<file path="config.mk">
export PLATFORM = asap7
export DESIGN_NAME = pdm_capture_ctrl
export DESIGN_NICKNAME = d
export VERILOG_FILES = /design/src/rtl/pdm_capture_ctrl.sv
export SDC_FILE = /design/constraint.sdc
export NUM_CORES = 1
export LEC_CHECK = 0
export CORE_MARGIN = 1.2
export CORE_UTILIZATION = 48
export CORNER = BC
export CTS_BUF_LIST = BUFx2_ASAP7_75t_R BUFx4_ASAP7_75t_R BUFx8_ASAP7_75t_R
export DETAILED_ROUTE_END_ITERATION = 6
export DONT_BUFFER_PORTS = 1
export HOLD_SLACK_MARGIN = 8.0
export PLACE_DENSITY = 0.75
export REMOVE_ABC_BUFFERS = 1
export SETUP_SLACK_MARGIN = 40.0
export SLEW_MARGIN = 20
export SYNTH_ARGS = -nofsm -noshare
export SYNTH_HDL_FRONTEND = slang
export SYNTH_SLANG_ARGS = --single-unit
</file>
<file path="constraint.sdc">
# times in ps, capacitances in fF
create_clock -name clk -period 325 [get_ports clk]
set_input_delay 16.25 -clock clk [delete_from_list [all_inputs] [get_ports clk]]
set_output_delay 16.25 -clock clk [all_outputs]
set_load 0.5 [all_outputs]
</file>
<file path="src/rtl/pdm_capture_ctrl.sv">
// -----------------------------------------------------------------------------
// pdm_capture_ctrl
//
// Capture controller for the PDM microphone path. It produces the microphone
// bit clock and a one-cycle sample strobe for the CIC decimator. It holds the
// decimator in reset while idle and throws away the first decimated words while
// the microphone settles. Decimated PCM words are buffered in a small circular
// FIFO. The FIFO drives a threshold interrupt and a sticky overrun flag.
//
// Ports
//   clk, rst_n        system clock, asynchronous active-low reset
//   enable            capture enable (level)
//   clk_div           PDM half-period minus one, in clk cycles
//   settle_count      decimated samples discarded after each start
//   fifo_thresh       level IRQ threshold (0 disables the level IRQ)
//   pdm_clk           microphone bit clock
//   pdm_sample        one-cycle strobe, coincident with the falling toggle
//   filt_rst          synchronous reset to the decimator
//   pcm_in/_valid_in  decimated PCM word and its one-cycle valid
//   rd_en             pop the FIFO head
//   rd_data           FIFO head, 0 when empty
//   level             FIFO occupancy
//   overrun           sticky dropped-sample flag, cleared by clr_overrun
//   irq               level interrupt OR overrun
//   state             IDLE=0, START=1, SETTLE=2, RUN=3
// -----------------------------------------------------------------------------
`timescale 1ns/1ps
module pdm_capture_ctrl #(
    parameter int FIFO_DEPTH = 8,
    parameter int AW         = $clog2(FIFO_DEPTH)
) (
    input  logic          clk,
    input  logic          rst_n,
    input  logic          enable,
    input  logic [7:0]    clk_div,
    input  logic [7:0]    settle_count,
    input  logic [AW:0]   fifo_thresh,
    output logic          pdm_clk,
    output logic          pdm_sample,
    output logic          filt_rst,
    input  logic [15:0]   pcm_in,
    input  logic          pcm_valid_in,
    input  logic          rd_en,
    output logic [15:0]   rd_data,
    output logic [AW:0]   level,
    output logic          overrun,
    input  logic          clr_overrun,
    output logic          irq,
    output logic [1:0]    state
);

    localparam int LW = AW + 1;
    localparam logic [AW:0] FULL_LEVEL = LW'(FIFO_DEPTH);

    typedef enum logic [1:0] {
        IDLE   = 2'd0,
        START  = 2'd1,
        SETTLE = 2'd2,
        RUN    = 2'd3
    } state_e;

    state_e         state_q;
    logic [7:0]     settle_q;
    logic           filt_rst_q;

    logic [7:0]     div_q, div_d;
    logic           pdm_clk_q, pdm_clk_d;

    logic [15:0]    mem_q [FIFO_DEPTH];
    logic [AW-1:0]  wr_ptr_q, wr_ptr_d;
    logic [AW-1:0]  rd_ptr_q, rd_ptr_d;
    logic [AW:0]    level_q, level_d;
    logic           overrun_q, overrun_d;

    logic           active;
    logic           div_hit;
    logic           push_req;
    logic           pop_req;
    logic           full;
    logic           push_ok;
    logic           drop;

    // Capture state machine. Dropping enable returns to IDLE from any state and
    // takes priority over every other transition. The settle counter counts
    // down on each discarded word. The move to RUN happens on the word that
    // brings the counter to zero, so the next word is already kept. A zero
    // settle count spends a single cycle in SETTLE. filt_rst is registered
    // alongside the state so the decimator sees a glitch-free reset.
    always_ff @(posedge clk or negedge rst_n) begin
        if (!rst_n) begin
            state_q    <= IDLE;
            settle_q   <= 8'd0;
            filt_rst_q <= 1'b1;
        end else if (!enable) begin
            state_q    <= IDLE;
            filt_rst_q <= 1'b1;
        end else begin
            case (state_q)
                IDLE: begin
                    state_q    <= START;
                    filt_rst_q <= 1'b1;
                end
                START: begin
                    state_q    <= SETTLE;
                    settle_q   <= settle_count;
                    filt_rst_q <= 1'b0;
                end
                SETTLE: begin
                    filt_rst_q <= 1'b0;
                    if (settle_q == 8'd0) begin
                        state_q <= RUN;
                    end else if (pcm_valid_in) begin
                        settle_q <= settle_q - 8'd1;
                        if (settle_q == 8'd1) begin
                            state_q <= RUN;
                        end
                    end
                end
                RUN: begin
                    filt_rst_q <= 1'b0;
                end
                default: begin
                    state_q    <= IDLE;
                    filt_rst_q <= 1'b1;
                end
            endcase
        end
    end

    assign active  = (state_q == SETTLE) || (state_q == RUN);
    assign div_hit = (div_q >= clk_div);

    // Bit-clock divider. The counter runs only while capturing. It restarts
    // whenever we are outside SETTLE/RUN or enable is dropping, so pdm_clk is
    // low on the first idle cycle. The >= compare lets a smaller clk_div take
    // effect at the next compare without wrapping through 255.
    always_comb begin
        div_d     = div_q;
        pdm_clk_d = pdm_clk_q;
        if (!enable || !active) begin
            div_d     = 8'd0;
            pdm_clk_d = 1'b0;
        end else if (div_hit) begin
            div_d     = 8'd0;
            pdm_clk_d = ~pdm_clk_q;
        end else begin
            div_d     = div_q + 8'd1;
        end
    end

    always_ff @(posedge clk or negedge rst_n) begin
        if (!rst_n) begin
            div_q     <= 8'd0;
            pdm_clk_q <= 1'b0;
        end else begin
            div_q     <= div_d;
            pdm_clk_q <= pdm_clk_d;
        end
    end

    // The strobe marks the cycle whose closing edge drops pdm_clk. That gives
    // exactly one strobe per PDM period. The strobe is 0 in IDLE/START because
    // pdm_clk is held low there.
    assign pdm_sample = active && pdm_clk_q && div_hit;

    assign push_req = pcm_valid_in && (state_q == RUN);
    assign pop_req  = rd_en && (level_q != '0);
    assign full     = (level_q == FULL_LEVEL);
    assign push_ok  = push_req && (!full || pop_req);
    assign drop     = push_req && full && !pop_req;

    // FIFO bookkeeping. Pointers wrap naturally because the depth is a power
    // of two. A push into a full FIFO still succeeds when a pop happens in the
    // same cycle. START discards anything left over from the previous capture.
    always_comb begin
        wr_ptr_d = wr_ptr_q;
        rd_ptr_d = rd_ptr_q;
        level_d  = level_q;
        if (state_q == START) begin
            wr_ptr_d = '0;
            rd_ptr_d = '0;
            level_d  = '0;
        end else begin
            if (push_ok) begin
                wr_ptr_d = wr_ptr_q + AW'(1);
            end
            if (pop_req) begin
                rd_ptr_d = rd_ptr_q + AW'(1);
            end
            case ({push_ok, pop_req})
                2'b10:   level_d = level_q + LW'(1);
                2'b01:   level_d = level_q - LW'(1);
                default: level_d = level_q;
            endcase
        end
    end

    // Overrun is sticky. A drop in the same cycle as clr_overrun keeps it set,
    // so software can never miss a loss.
    always_comb begin
        overrun_d = overrun_q;
        if (drop) begin
            overrun_d = 1'b1;
        end else if (clr_overrun) begin
            overrun_d = 1'b0;
        end
    end

    always_ff @(posedge clk or negedge rst_n) begin
        if (!rst_n) begin
            wr_ptr_q  <= '0;
            rd_ptr_q  <= '0;
            level_q   <= '0;
            overrun_q <= 1'b0;
        end else begin
            wr_ptr_q  <= wr_ptr_d;
            rd_ptr_q  <= rd_ptr_d;
            level_q   <= level_d;
            overrun_q <= overrun_d;
        end
    end

    // Storage array. It has no reset because rd_data is masked to 0 whenever
    // the FIFO is empty.
    always_ff @(posedge clk) begin
        if (push_ok) begin
            mem_q[wr_ptr_q] <= pcm_in;
        end
    end

    assign rd_data  = (level_q != '0) ? mem_q[rd_ptr_q] : 16'd0;
    assign irq      = overrun_q | ((fifo_thresh != '0) && (level_q >= fifo_thresh));
    assign level    = level_q;
    assign overrun  = overrun_q;
    assign pdm_clk  = pdm_clk_q;
    assign filt_rst = filt_rst_q;
    assign state    = state_q;

endmodule
</file>
# Word-level counts from Yosys, hierarchy flattened
# Memories as Yosys holds them, arrays and structs flattened.
# Index checks and enable logic that the tools add are counted.
# word_totals
ff_bits	31
ram_bits	128
n_memories	1
# memory_table
name	words	word_bits	read_ports	rd_clocked_by_memory_dff	wr	line_no	text
mem_q	8	16	1	0	1	69	logic [15:0] mem_q [FIFO_DEPTH];
# op_classes
n_addsub	6
order_cmp	2
n_eq_ne	12
muxes	25
n_bitwise	2
reduce_logical	28
# ops
cell	count
$mux 8	4
$mux 16	1
$pmux 8 s2	1
$mux 3	4
$reduce_bool 2->1	5
$add 8x1->8 const B	1
$eq 8x1->1 const B	1
$ge 8x8->1	1
$logic_and 1x1->1	8
$logic_not 8->1	1
$mux 2	4
$ne 4x4->1 const B	2
$pmux 4 s2	1
$reduce_bool 4->1	2
$sub 8x1->8 const B	1
$mux 1	7
$add 3x1->3 const B	2
$eq 2x2->1 const B	3
$pmux 2 s3	1
$add 4x1->4 const B	1
$eq 2x1->1 const B	2
$eq 4x4->1 const B	1
$ge 4x4->1	1
$logic_not 1->1	4
13 further kinds	16

# Depth between registers and ports, before layout
# Gate-level depths: netlist of run 1.
# logic_depth
ltp_word	7
mapped_depth	10

# Least setup slack after synthesis of run 1
# OpenSTA, ideal clock, no wires.
# synth_path
kind	reg-to-reg
from	register level_q[1], in the netlist level[1]
to	register level_q[2], in the netlist level[2]
arrival_ps	220.9
t_required_ps	319.8
slack_ps	98.9
path_stages_with_launch	10
n_path_buf	0
path_cell_list	DFFASRHQNx1 AND4x1 NOR2x1 AND2x2 INVx1 FAx1 INVx1 AND3x1 AOI211x1 OA21x2
# synth_between
elab_chain_len	7
# synth_lines
item	line_no	text
from (decl)	72	logic [AW:0] level_q, level_d;
from (signal assigned)	218	level_q <= level_d;
$eq 4x4->1 or $reduce_bool 4->1 (tied branches)	168, 167	
$logic_not 1->1 or $logic_and 1x1->1 (tied branches)	169, 167	
$logic_or 1x1->1	169	assign push_ok = push_req && (!full || pop_req);
$logic_and 1x1->1	169	
$eq 2x1->1 or $eq 2x2->1 (tied branches)	190	case ({push_ok, pop_req})
$pmux 4 s2	190	
$mux 4	179	if (state_q == START) begin
# Parallel ways exist; a longest one is shown, timed or not.
# A chain may end at the register's enable or synchronous reset.

# Worst setup path after layout of run 1
# layout_path
from	register rd_ptr_q[0]
to	output rd_data[2]
# layout_between
elab_chain_len	2
# layout_lines
item	line_no	text
from (decl)	71	logic [AW-1:0] rd_ptr_q, rd_ptr_d;
from (signal assigned)	217	rd_ptr_q <= rd_ptr_d;
$mem_v2 8x16	n/a	
$mux 16	231	assign rd_data = (level_q != '0) ? mem_q[rd_ptr_q] : 16'd0;
to (decl)	44	output logic [15:0] rd_data,
# No other way between the ends.

==> metrics.txt, run 1 <==
count of antenna-violating nets left after detailed routing 0; termination of the worst setup path rd_data[2]; clock sink total 159; maximum clock skew at final layout between 4 and 5 ps; Final setup violation count 0; detailed router's first-iteration violation count 172; worst vdd ir 0.007186 V; beginning of the critical path rd_ptr_q[0]; Reg area 49.08 sq um; total count of hold-check failures in the final report 0; clock root buffer BUFx4; via density per instance 6.945; count of port buffers added during placement 0; Critical R2R Launch state[0]; leading cell type in the layout, fill and taps excluded NAND2x1; post-layout worst setup margin 47.68 ps; multi-input gate area in the final layout 57.91 sq um; global placement routability congestion around 0.54; I/O pin total 69; Die Outline Area 323.4 sq um; post-layout instance count excluding filler cells around 1200; classification of the worst setup path reg2out; maximum capacitance violations 0; worst path required time 309 ps; Critical Path Sink Type output pin; simple-gate share of the synthesized area ~24%; final WL 2178 um; main combinational cell family by area after synthesis simple AND/OR/NAND/NOR gates; detailed-routing iteration count for the pre-antenna-repair pass 4; clock insertion delay at the later pin of the skew report 60 ps; Final min period 277.3 ps; sequential element share of the synthesized area 42.10%; CP Max Fanout 96; GRT Residual Overflow 0; adder and majority cell fraction of the synthesized area less than 1%; Die Y-Extent around 18 um; logic depth of the worst register-to-register path 5; worst max-slew margin expressed relative to the limit 49.89%; leading register cell type out of synthesis DFFHQNx1; Yosys warning count 1; Reg clk slew, reported paths between 15 and 20 ps; number of buffers added by the clock tree synthesis step 17; slack of the worst reg-to-reg path just under 70 ps; period utilisation layout 85.33%; Area growth, synth to finish 14.16%; Die Width ~18 um; H-Tree Depth 4; remaining design rule violation count 0; initial core utilization between 40% and 50%; row count between 50 and 60; antenna cell count 0; Crit Reg-Reg Endpoint mem_q[0][3]; instance area after placement about 120 sq um; WL/cell ~1.9 um; placed cell count 988; highest-count cells in the layout ignoring fill and taps NAND2x1, BUFx2, OA21x2, DFFHQNx1, INVx1; worst slack at placement 80.26 ps; number of pins exceeding their max-slew limit in the final report 0; Synth area leader DFFHQNx1; Power Density 19230 nW/um^2; result of the run complete, no violations; Leakage 80.00 nW; sum of negative setup slack 0 ps; nets 1091; total power consumption of the routed design 2.559 mW; data arrival time at the worst-slack endpoint ~260 ps; summed area of non-filler cells in the final layout 133.1 sq um; maximum buffer depth of the clock tree 2; count of unique library cells instantiated by Yosys 43; share of the synthesized netlist area taken by xor and xnor gates around 1.1%; Synth Cell Area 116.6 sq um; transition at the pin with the smallest max-transition slack between 150 and 200 ps; first-pass GRT wire length ~3600 um; kind of launch point of the worst setup path register; synthesized-area fraction occupied by ao, oa, aoi and oai cells 23.59%; proportion of register bits with asynchronous set or reset after synthesis roughly 19%; post-synthesis average cell area 0.1305 sq um; setup repair after global routing missed its margin no; Synth area leaders DFFHQNx1, NAND2x1, OA21x2; register bit total from synthesis ~160; clock tree from TritonCTS built; area share of the leading cell type in the synthesized netlist ~32%; pin count of the biggest net entering global routing 97; global routing usage summed across all routing layers roughly 8.3%; Fmax between 3 and 4 GHz; HPWL after detailed placement approximately 1300 um; gate count of the mapped netlist ~890; path class of the lowest-slack min-delay path in2reg; via count of the first global-routing pass 7694; core area 238.5 sq um; total of fill cells in the finished design 1233; via total after detailed routing about 8200; share of cells above drive strength 1 a little over two fifths; number of buffers added for setup after CTS 0
state kept, by name (all words and copies together), names as in the netlist:
signal    flops
rd_ptr_q      3
wr_ptr_q      3
pdm_clk       1
mem_q       128
overrun       1
filt_rst      1
div_q         8
settle_q      8
state         2
level         4
metrics by stage:
| step | utilization [%] | hold WS [ps] |
|---|---|---|
| after floorplan | - | -9.542 |
| after global placement | 49.04 | 0.1021 |
| after detailed placement | 49.04 | -0.04907 |
| after CTS | 55.79 | 8.904 |
| after global routing | 55.79 | 10.59 |
| final | 55.79 | 11.65 |
kinds of logic (layout without fill, tap and decap cells):
kind of cell    Yosys count  in the layout
fa+ha+maj                 4              4
flops                   159            159
compound gates          249            249
simple gates            320            320
xor+xnor                  8              8
other cells               1             31
buf+inv                 152            290
cell usage after synthesis, types with 2 or more instances:
master       instances
NAND2x1            203
OA21x2             137
DFFHQNx1           128
INVx1               88
OA211x2             70
AND3x1              39
OR3x1               39
BUFx2               36
DFFASRHQNx1         31
BUFx3               16
AND2x2              14
AO21x1              11
BUFx6f              11
OAI22x1              6
OR5x1                6
XNOR2x2              6
AND4x1               5
OAI21x1              5
AOI21x1              4
OR4x1                4
AO22x1               3
AOI22x1              3
MAJx2                3
AO32x1               2
NOR2x1               2
OA22x2               2
OR2x2                2
XOR2x2               2
per-layer routing:
metal	up-vias	wire length (um)	global-route usage (%)
M1	3288	-	-
M7	-	0	0
M2	4415	838	18.66
M6	0	0	0
M5	0	64	2.147
M4	69	192	2.374
M3	388	1083	17.15
repair_timing:
item                       CTS  global route
hold endpoints to repair   185             0
setup endpoints to repair    0            16
hold buffers               155             0
gates resized for setup      0             1
worst min-delay path by stage:
stage                 start          end  slack [ps]  cells after the start
3_5_place_dp          rst_n  rd_ptr_q[0]       -0.05                      0
5_1_grt        pcm_valid_in     state[0]          11                      4
6_report         clk_div[7]     div_q[6]          12                      4
3_3_place_gp          rst_n     level[2]         0.1                      0
2_1_floorplan         rst_n     filt_rst         -10                      0
4_1_cts          clk_div[7]     div_q[6]           9                      4
cell type report:
cell class | instances | area share, %
clock inverter | 15 | 1.413
tie | 31 | 1.019
clock buffer | 17 | 2.180
timing repair buffer | 169 | 9.543
multi-input combinational | 581 | 43.52
sequential | 159 | 36.88
inverter | 89 | 2.947
tap | 114 | 2.498
report_power, final:
group | switching, mW | internal, mW
Clock | 0.319 | 0.264
Sequential | 0.103 | 0.838
Combinational | 0.466 | 0.569
critical path, stage by stage (launching register included):
cell	delay, ps
DFFASRHQNx1	47
BUFx6f	31
OA211x2	50
OR3x1	21
AND3x1	13
(Power assumes the default switching activity.)
==> inputs of run 2 (changes only) <==
- PLACE_DENSITY: 0.75 -> 0.78
- clock period: 325 -> 230 ps (I/O delays scaled with it)
==> run 2 against run 1 <==
The flow now finishes with violations (negative setup slack). Register-to-register slack lost 68 ps. Largest cell class unchanged. Die area is the same. Clock-buffer cell count grew 1. Final cell count grew 5.7%. Non-clock buffer count grew 66. Worst setup slack lost 57 ps. Sequential share of layout area shrank 4.8 points.
==> metrics.txt, run 2 (same netlist as run 1, synthesis figures left out) <==
setup repair after global routing missed its margin yes; worst max-slew margin expressed relative to the limit 59.07% (+9.2 points); pin count of the biggest net entering global routing 34 (-65%); HPWL after detailed placement 1323 um (+2.4%); number of buffers added by the clock tree synthesis step 17 (unchanged); Cell Chain, Critical Path BUFx6f -> BUFx24 -> NAND2x1 -> OA211x2 -> OR3x1 -> AND3x1; Reg clk slew, reported paths 16 ps (about the same); maximum clock skew at final layout 4.210 ps (-0.3713 ps); Top delay family on crit path flip-flops; Largest register FFs 128 (unchanged); I/O pin total 69 (unchanged); Critical path buffers and inverters 2 (+1); via density per instance 7.499 (+8.0%); sum of negative setup slack -89.16 ps (-89.16 ps); kind of launch point of the worst setup path register; share of cells above drive strength 1 57.27% (+15 points); Critical Path Slowest Stage Cell DFFASRHQNx1; via count of the first global-routing pass 8253 (+7.3%); Fmax between 4 and 5 GHz; clock insertion delay at the later pin of the skew report 59 ps (about the same); WL/cell 2.351 um (+27%); via total after detailed routing 9314 (+14%); clock root buffer BUFx4; failing checks negative setup slack; maximum capacitance violations 0 (unchanged); detailed router's first-iteration violation count 195 (+13%); global placement routability congestion 0.5537 (+2.9%); worst path required time 219 ps (-90 ps); nets 1158 (+6.1%); clock sink total 159 (unchanged); leading cell type in the layout, fill and taps excluded BUFx2; initial core utilization 48.87% (unchanged); total count of hold-check failures in the final report 0 (unchanged); highest-count cells in the layout ignoring fill and taps BUFx2, OA21x2, DFFHQNx1, NAND2x2; number of pins exceeding their max-slew limit in the final report 0 (unchanged); M3 layer usage reported by global route 22.33% (+5.2 points); count of port buffers added during placement 0 (unchanged); maximum buffer depth of the clock tree 2 (unchanged); detailed-routing iteration count for the pre-antenna-repair pass 4 (unchanged); Die Width 17.98 um (unchanged); Hold Worst Slack 10.46 ps (-1.193 ps); data arrival time at the worst-slack endpoint 228 ps (-33 ps); worst stage delay on the critical path 43 ps (-7 ps); row count 57 (unchanged); GRT Residual Overflow 0 (unchanged); global routing usage summed across all routing layers 10.33% (+2.0 points); period utilisation layout 104.2%; Area growth, synth to finish 31.39%; transition at the pin with the smallest max-transition slack 131.0 ps (-29.38 ps); Power Density 26560 nW/um^2 (+38%); register with the most flip-flops mem_q; Die Outline Area 323.4 sq um (unchanged); CP Max Fanout 20 (-79%); classification of the worst setup path reg2out; H-Tree Depth 4 (unchanged); largest registers mem_q: 128 flops, div_q: 8 flops, settle_q: 8 flops; worst vdd ir 0.01002 V (+39%); path class of the lowest-slack min-delay path in2reg; count of antenna-violating nets left after detailed routing 0 (unchanged); layer with the highest usage M2; M4 track demand over resource in global routing 2.555% (+0.18 points); first-pass GRT wire length 4281 um (+20%); antenna cell count 0 (unchanged); core area 238.5 sq um (unchanged); result of the run complete, but fails checks; Leakage 108.8 nW (+36%); M2 capacity usage during global routing 22.84% (+4.2 points); Die Y-Extent 17.98 um (unchanged); Final min period 239.7 ps; final WL 2920 um (+34%); Final setup violation count 16 (+16); remaining design rule violation count 0 (unchanged); post-layout worst setup margin -9.652 ps (-57.34 ps); clock tree from TritonCTS built; Critical Path Sink Type output pin
[run 2: changes by cell type in the layout (fill, tap and decap cells not counted), moves of 5 or more]
cell | previous run | this run
BUFx6f | 3 | 37
BUFx3 | 11 | 40
BUFx4f | 0 | 6
INVx5 | 5 | 0
BUFx12f | 0 | 6
NAND2x2 | 0 | 119
NAND2x1 | 203 | 84
BUFx2 | 155 | 138
[run 2: final timing paths]
path / startpoint / endpoint / slack [ps] / cells past startpoint
hold reg to reg: settle_q[5] / settle_q[5] / 42 / 1
min in group asynchronous: rst_n / settle_q[4] / 14 / 5
max in group asynchronous: rst_n / filt_rst / 168 / 5
hold / removal: pcm_in[11] / mem_q[0][11] / 10 / 5
setup / recovery: rd_ptr_q[0] / rd_data[14] / -10 / 6
setup reg to reg: level[2] / mem_q[5][9] / 1 / 7
[run 2: timing repair]
action,CTS,global route
gates resized for setup,126,122
setup buffers,22,12
hold buffers,131,5
endpoints found under the setup margin,164,161
pin swaps,37,32
hold endpoints to repair,185,17
gates cloned,27,7
[run 2: layout make-up]
| cell class | instances | area [sq um] |
|---|---|---|
| tie | 31 | 1.356 |
| multi-input combinational | 582 | 65.54 |
| clock buffer | 18 | 3.076 |
| sequential | 159 | 49.08 |
| fill | 974 | 85.35 |
| inverter | 89 | 3.966 |
| timing repair buffer | 235 | 23.39 |
| tap | 114 | 3.324 |
| clock inverter | 14 | 3.441 |
[run 2: per-layer routing]
| layer | up-vias | wire length (um) | part of all wire, % |
|---|---|---|---|
| M7 | - | 0 | 0 |
| M1 | 3423 | - | - |
| M4 | 99 | 345 | 12 |
| M3 | 766 | 1551 | 53 |
| M2 | 5026 | 925 | 32 |
| M5 | 0 | 98 | 3.4 |
| M6 | 0 | 0 | 0 |
[run 2: per-stage QoR]
step,util (%),std cells,power [mW],instance area (sq um),setup WS [ps]
after detailed placement,49.92,1006,2.785,119.1,8.166
final,64.22,1242,4.068,153.2,-9.652
after global routing,64.22,1242,4.165,153.2,-17.61
after CTS,60.76,1218,3.919,144.9,-5.420
after floorplan,-,860,2.539,112.3,-209.0
after global placement,49.92,1006,2.777,119.1,12.41
[run 2: report_power, final]
part	switching (mW)	internal (mW)
clock network	0.494	0.405
registers	0.163	1.18
logic	0.776	1.05
[run 2: worst min-delay path: stages]
cell and delay (ps):
BUFx2 10, BUFx2 12, BUFx2 12, BUFx2 19
OA21x2 18
==> inputs of run 3 (changes only) <==
- PLACE_DENSITY: 0.78 -> 0.75
- clock period: 230 -> 250 ps (I/O delays scaled with it)
==> run 3 against run 2 <==
Highest routed layer unchanged. Utilization fell by 6.4 points. The run now ends clean. Final area decreased by 9.9%. Combinational power fell by 17%. Register-to-register slack improved by 26 ps. Final cell count decreased by 2.6%. Sequential power is 10% lower. Sequential cell count is the same. Clock-buffer cell count up 2. Routed wire length shrank 15%. First-iteration DRC count down 15%. Sequential share of layout area up 3.5 points. Worst setup slack better by 27 ps.
==> metrics.txt, run 3 (same netlist as run 1, synthesis figures left out) <==
I/O pin total 69 (unchanged); row count 57 (unchanged); via total after detailed routing 8676 (-6.8%); path class of the lowest-slack min-delay path in2reg; number of buffers added by the clock tree synthesis step 17 (unchanged); maximum clock skew at final layout 4.388 ps (+0.1787 ps); clock root buffer BUFx4; Fmax 4.294 GHz; clock tree from TritonCTS built; worst vdd ir 0.007699 V (-23%); CP Max Fanout 14 (-30%); clock insertion delay at the later pin of the skew report 60 ps (about the same); Power Density 24940 nW/um^2 (-6.1%); global routing usage summed across all routing layers 8.670% (-1.7 points); result of the run complete, no violations; leading cell type in the layout, fill and taps excluded NAND2x1; Area growth, synth to finish 18.36%; Reg clk slew, reported paths 16 ps (about the same); Largest register FFs 128 (unchanged); highest-count cells in the layout ignoring fill and taps NAND2x1, OA21x2, BUFx2, DFFHQNx1, INVx1; pin count of the biggest net entering global routing 34 (unchanged); total count of hold-check failures in the final report 0 (unchanged); clock sink total 159 (unchanged); Final min period ~230 ps; period utilisation layout 93.14%; WL/cell 2.055 um (-13%); via density per instance 7.170 (-4.4%); Leakage 89.02 nW (-18%); Critical R2R Launch level[0]; setup repair after global routing missed its margin yes; total of fill cells in the finished design 1206 (+24%); transition at the pin with the smallest max-transition slack 122.9 ps (-8.089 ps); antenna cell count 0 (unchanged); share of cells above drive strength 1 44.62% (-13 points); wire length on M3 1268 um (-18%); register with the most flip-flops mem_q; first-pass GRT wire length 3689 um (-14%); H-Tree Depth 4 (unchanged); Crit Reg-Reg Endpoint level[2]; data arrival time at the worst-slack endpoint 220 ps (-8 ps); maximum capacitance violations 0 (unchanged); count of port buffers added during placement 0 (unchanged); source of the worst hold timing path clk_div[4]; GRT Residual Overflow 0 (unchanged); Die Outline Area 323.4 sq um (unchanged); detailed-routing iteration count for the pre-antenna-repair pass 5 (+1); HPWL after detailed placement 1316 um (-0.57%); detailed router's first-iteration violation count 165 (-15%); remaining design rule violation count 0 (unchanged); Top delay family on crit path buffers and inverters; Routed M4 length 221 um (-36%); core area 238.5 sq um (unchanged); top layer reached by signal wires M5; Critical Path Sink Type output pin; worst stage delay on the critical path 43 ps (about the same); Die Width 17.98 um (unchanged); Hold Path Stages 4 (-1); kind of launch point of the worst setup path register; maximum buffer depth of the clock tree 2 (unchanged); Critical Path Slowest Stage Cell DFFASRHQNx1; slack of the worst reg-to-reg path 27 ps (+26 ps); number of pins exceeding their max-slew limit in the final report 0 (unchanged); initial core utilization 48.87% (unchanged); Critical path buffers and inverters 2 (unchanged); count of antenna-violating nets left after detailed routing 0 (unchanged); Cell Chain, Critical Path BUFx6f -> BUFx10 -> NAND2x1 -> OA211x2 -> OR3x1 -> AND3x1; sum of negative setup slack 0 ps (+89.16 ps); total power consumption of the routed design 3.442 mW (-15%); classification of the worst setup path reg2out; largest registers mem_q: 128 flops, div_q: 8 flops, settle_q: 8 flops; worst max-slew margin expressed relative to the limit 61.59% (+2.5 points); logic depth of the worst register-to-register path 10 (+3); terminating pin of the worst hold path div_q[6]; Final setup violation count 0 (-16); global placement routability congestion 0.5320 (-3.9%); via count of the first global-routing pass 7625 (-7.6%); M2 routed wirelength after detailed routing 941 um (+1.7%); final WL 2487 um (-15%); worst path required time 238 ps (+19 ps); nets 1127 (-2.7%); Die Y-Extent 17.98 um (unchanged)
## run 3: changes by cell type in the layout (fill, tap and decap cells not counted), moves of 5 or more
cell,delta
BUFx12f,-5
NAND2x2,-117
BUFx6f,-21
NAND2x1,+117
## run 3: routing by layer
| layer | vias to the layer above | track usage [%] |
|---|---|---|
| M1 | 3361 | - |
| M7 | - | 0 |
| M3 | 462 | 18.03 |
| M5 | 0 | 2.109 |
| M2 | 4787 | 19.91 |
| M4 | 66 | 2.133 |
| M6 | 0 | 0 |
## run 3: final cells by class
cell class,instances,area [sq um],area share [%]
flip-flops and latches,159,49.08,35.57
multi-input cells,582,58.39,42.32
repair buffers,204,17.82,12.91
well taps,114,3.324,2.409
clock inverters,11,0.8311,0.6023
clock buffers,20,3.222,2.335
tie cells,31,1.356,0.9828
inverters,89,3.951,2.864
## run 3: how the worst max path moves through the flow
stage | depth (start not counted) | slack, ps | end | start
after floorplan | 3 | -189 | rd_ptr_q[2] | rd_ptr_q[0]
after global placement | 10 | 24 | level[2] | level[0]
after detailed placement | 6 | 23 | mem_q[0][15] | level[1]
after CTS | 6 | 20 | rd_data[9] | rd_ptr_q[0]
after global routing | 6 | 11 | rd_data[9] | rd_ptr_q[0]
final | 6 | 17 | rd_data[9] | rd_ptr_q[0]
## run 3: through the flow
stage               std cells  setup slack [ps]  area [sq um]  utilization (%)  hold WS (ps)
global placement         1000             24.15         118.3            49.58        -3.778
global route             1210             11.26         138.0            57.85         8.793
CTS                      1179             19.74         134.1            56.24         8.665
finish                   1210             17.14         138.0            57.85         10.44
detailed placement       1000             23.07         118.3            49.58        -3.848
floorplan                 860            -189.0         112.3                -        -13.29
## run 3: tightest hold or removal path, delay by kind of cell
| kind | cells | cell delay (ps) |
|---|---|---|
| compound gates | 2 | 34 |
| simple gates | 2 | 36 |
## run 3: report_power, final
group,internal [mW],switching (mW)
Sequential,1.09,0.124
Combinational,0.843,0.669
Clock,0.349,0.365
## run 3: what timing repair did
| item | CTS | global route |
|---|---|---|
| cloned | 3 | 9 |
| hold buffers | 128 | 4 |
| pin swaps | 4 | 11 |
| gates resized for setup | 17 | 45 |
| setup endpoints to repair | 132 | 113 |
| setup buffers | 17 | 18 |
| hold endpoints to repair | 185 | 6 |
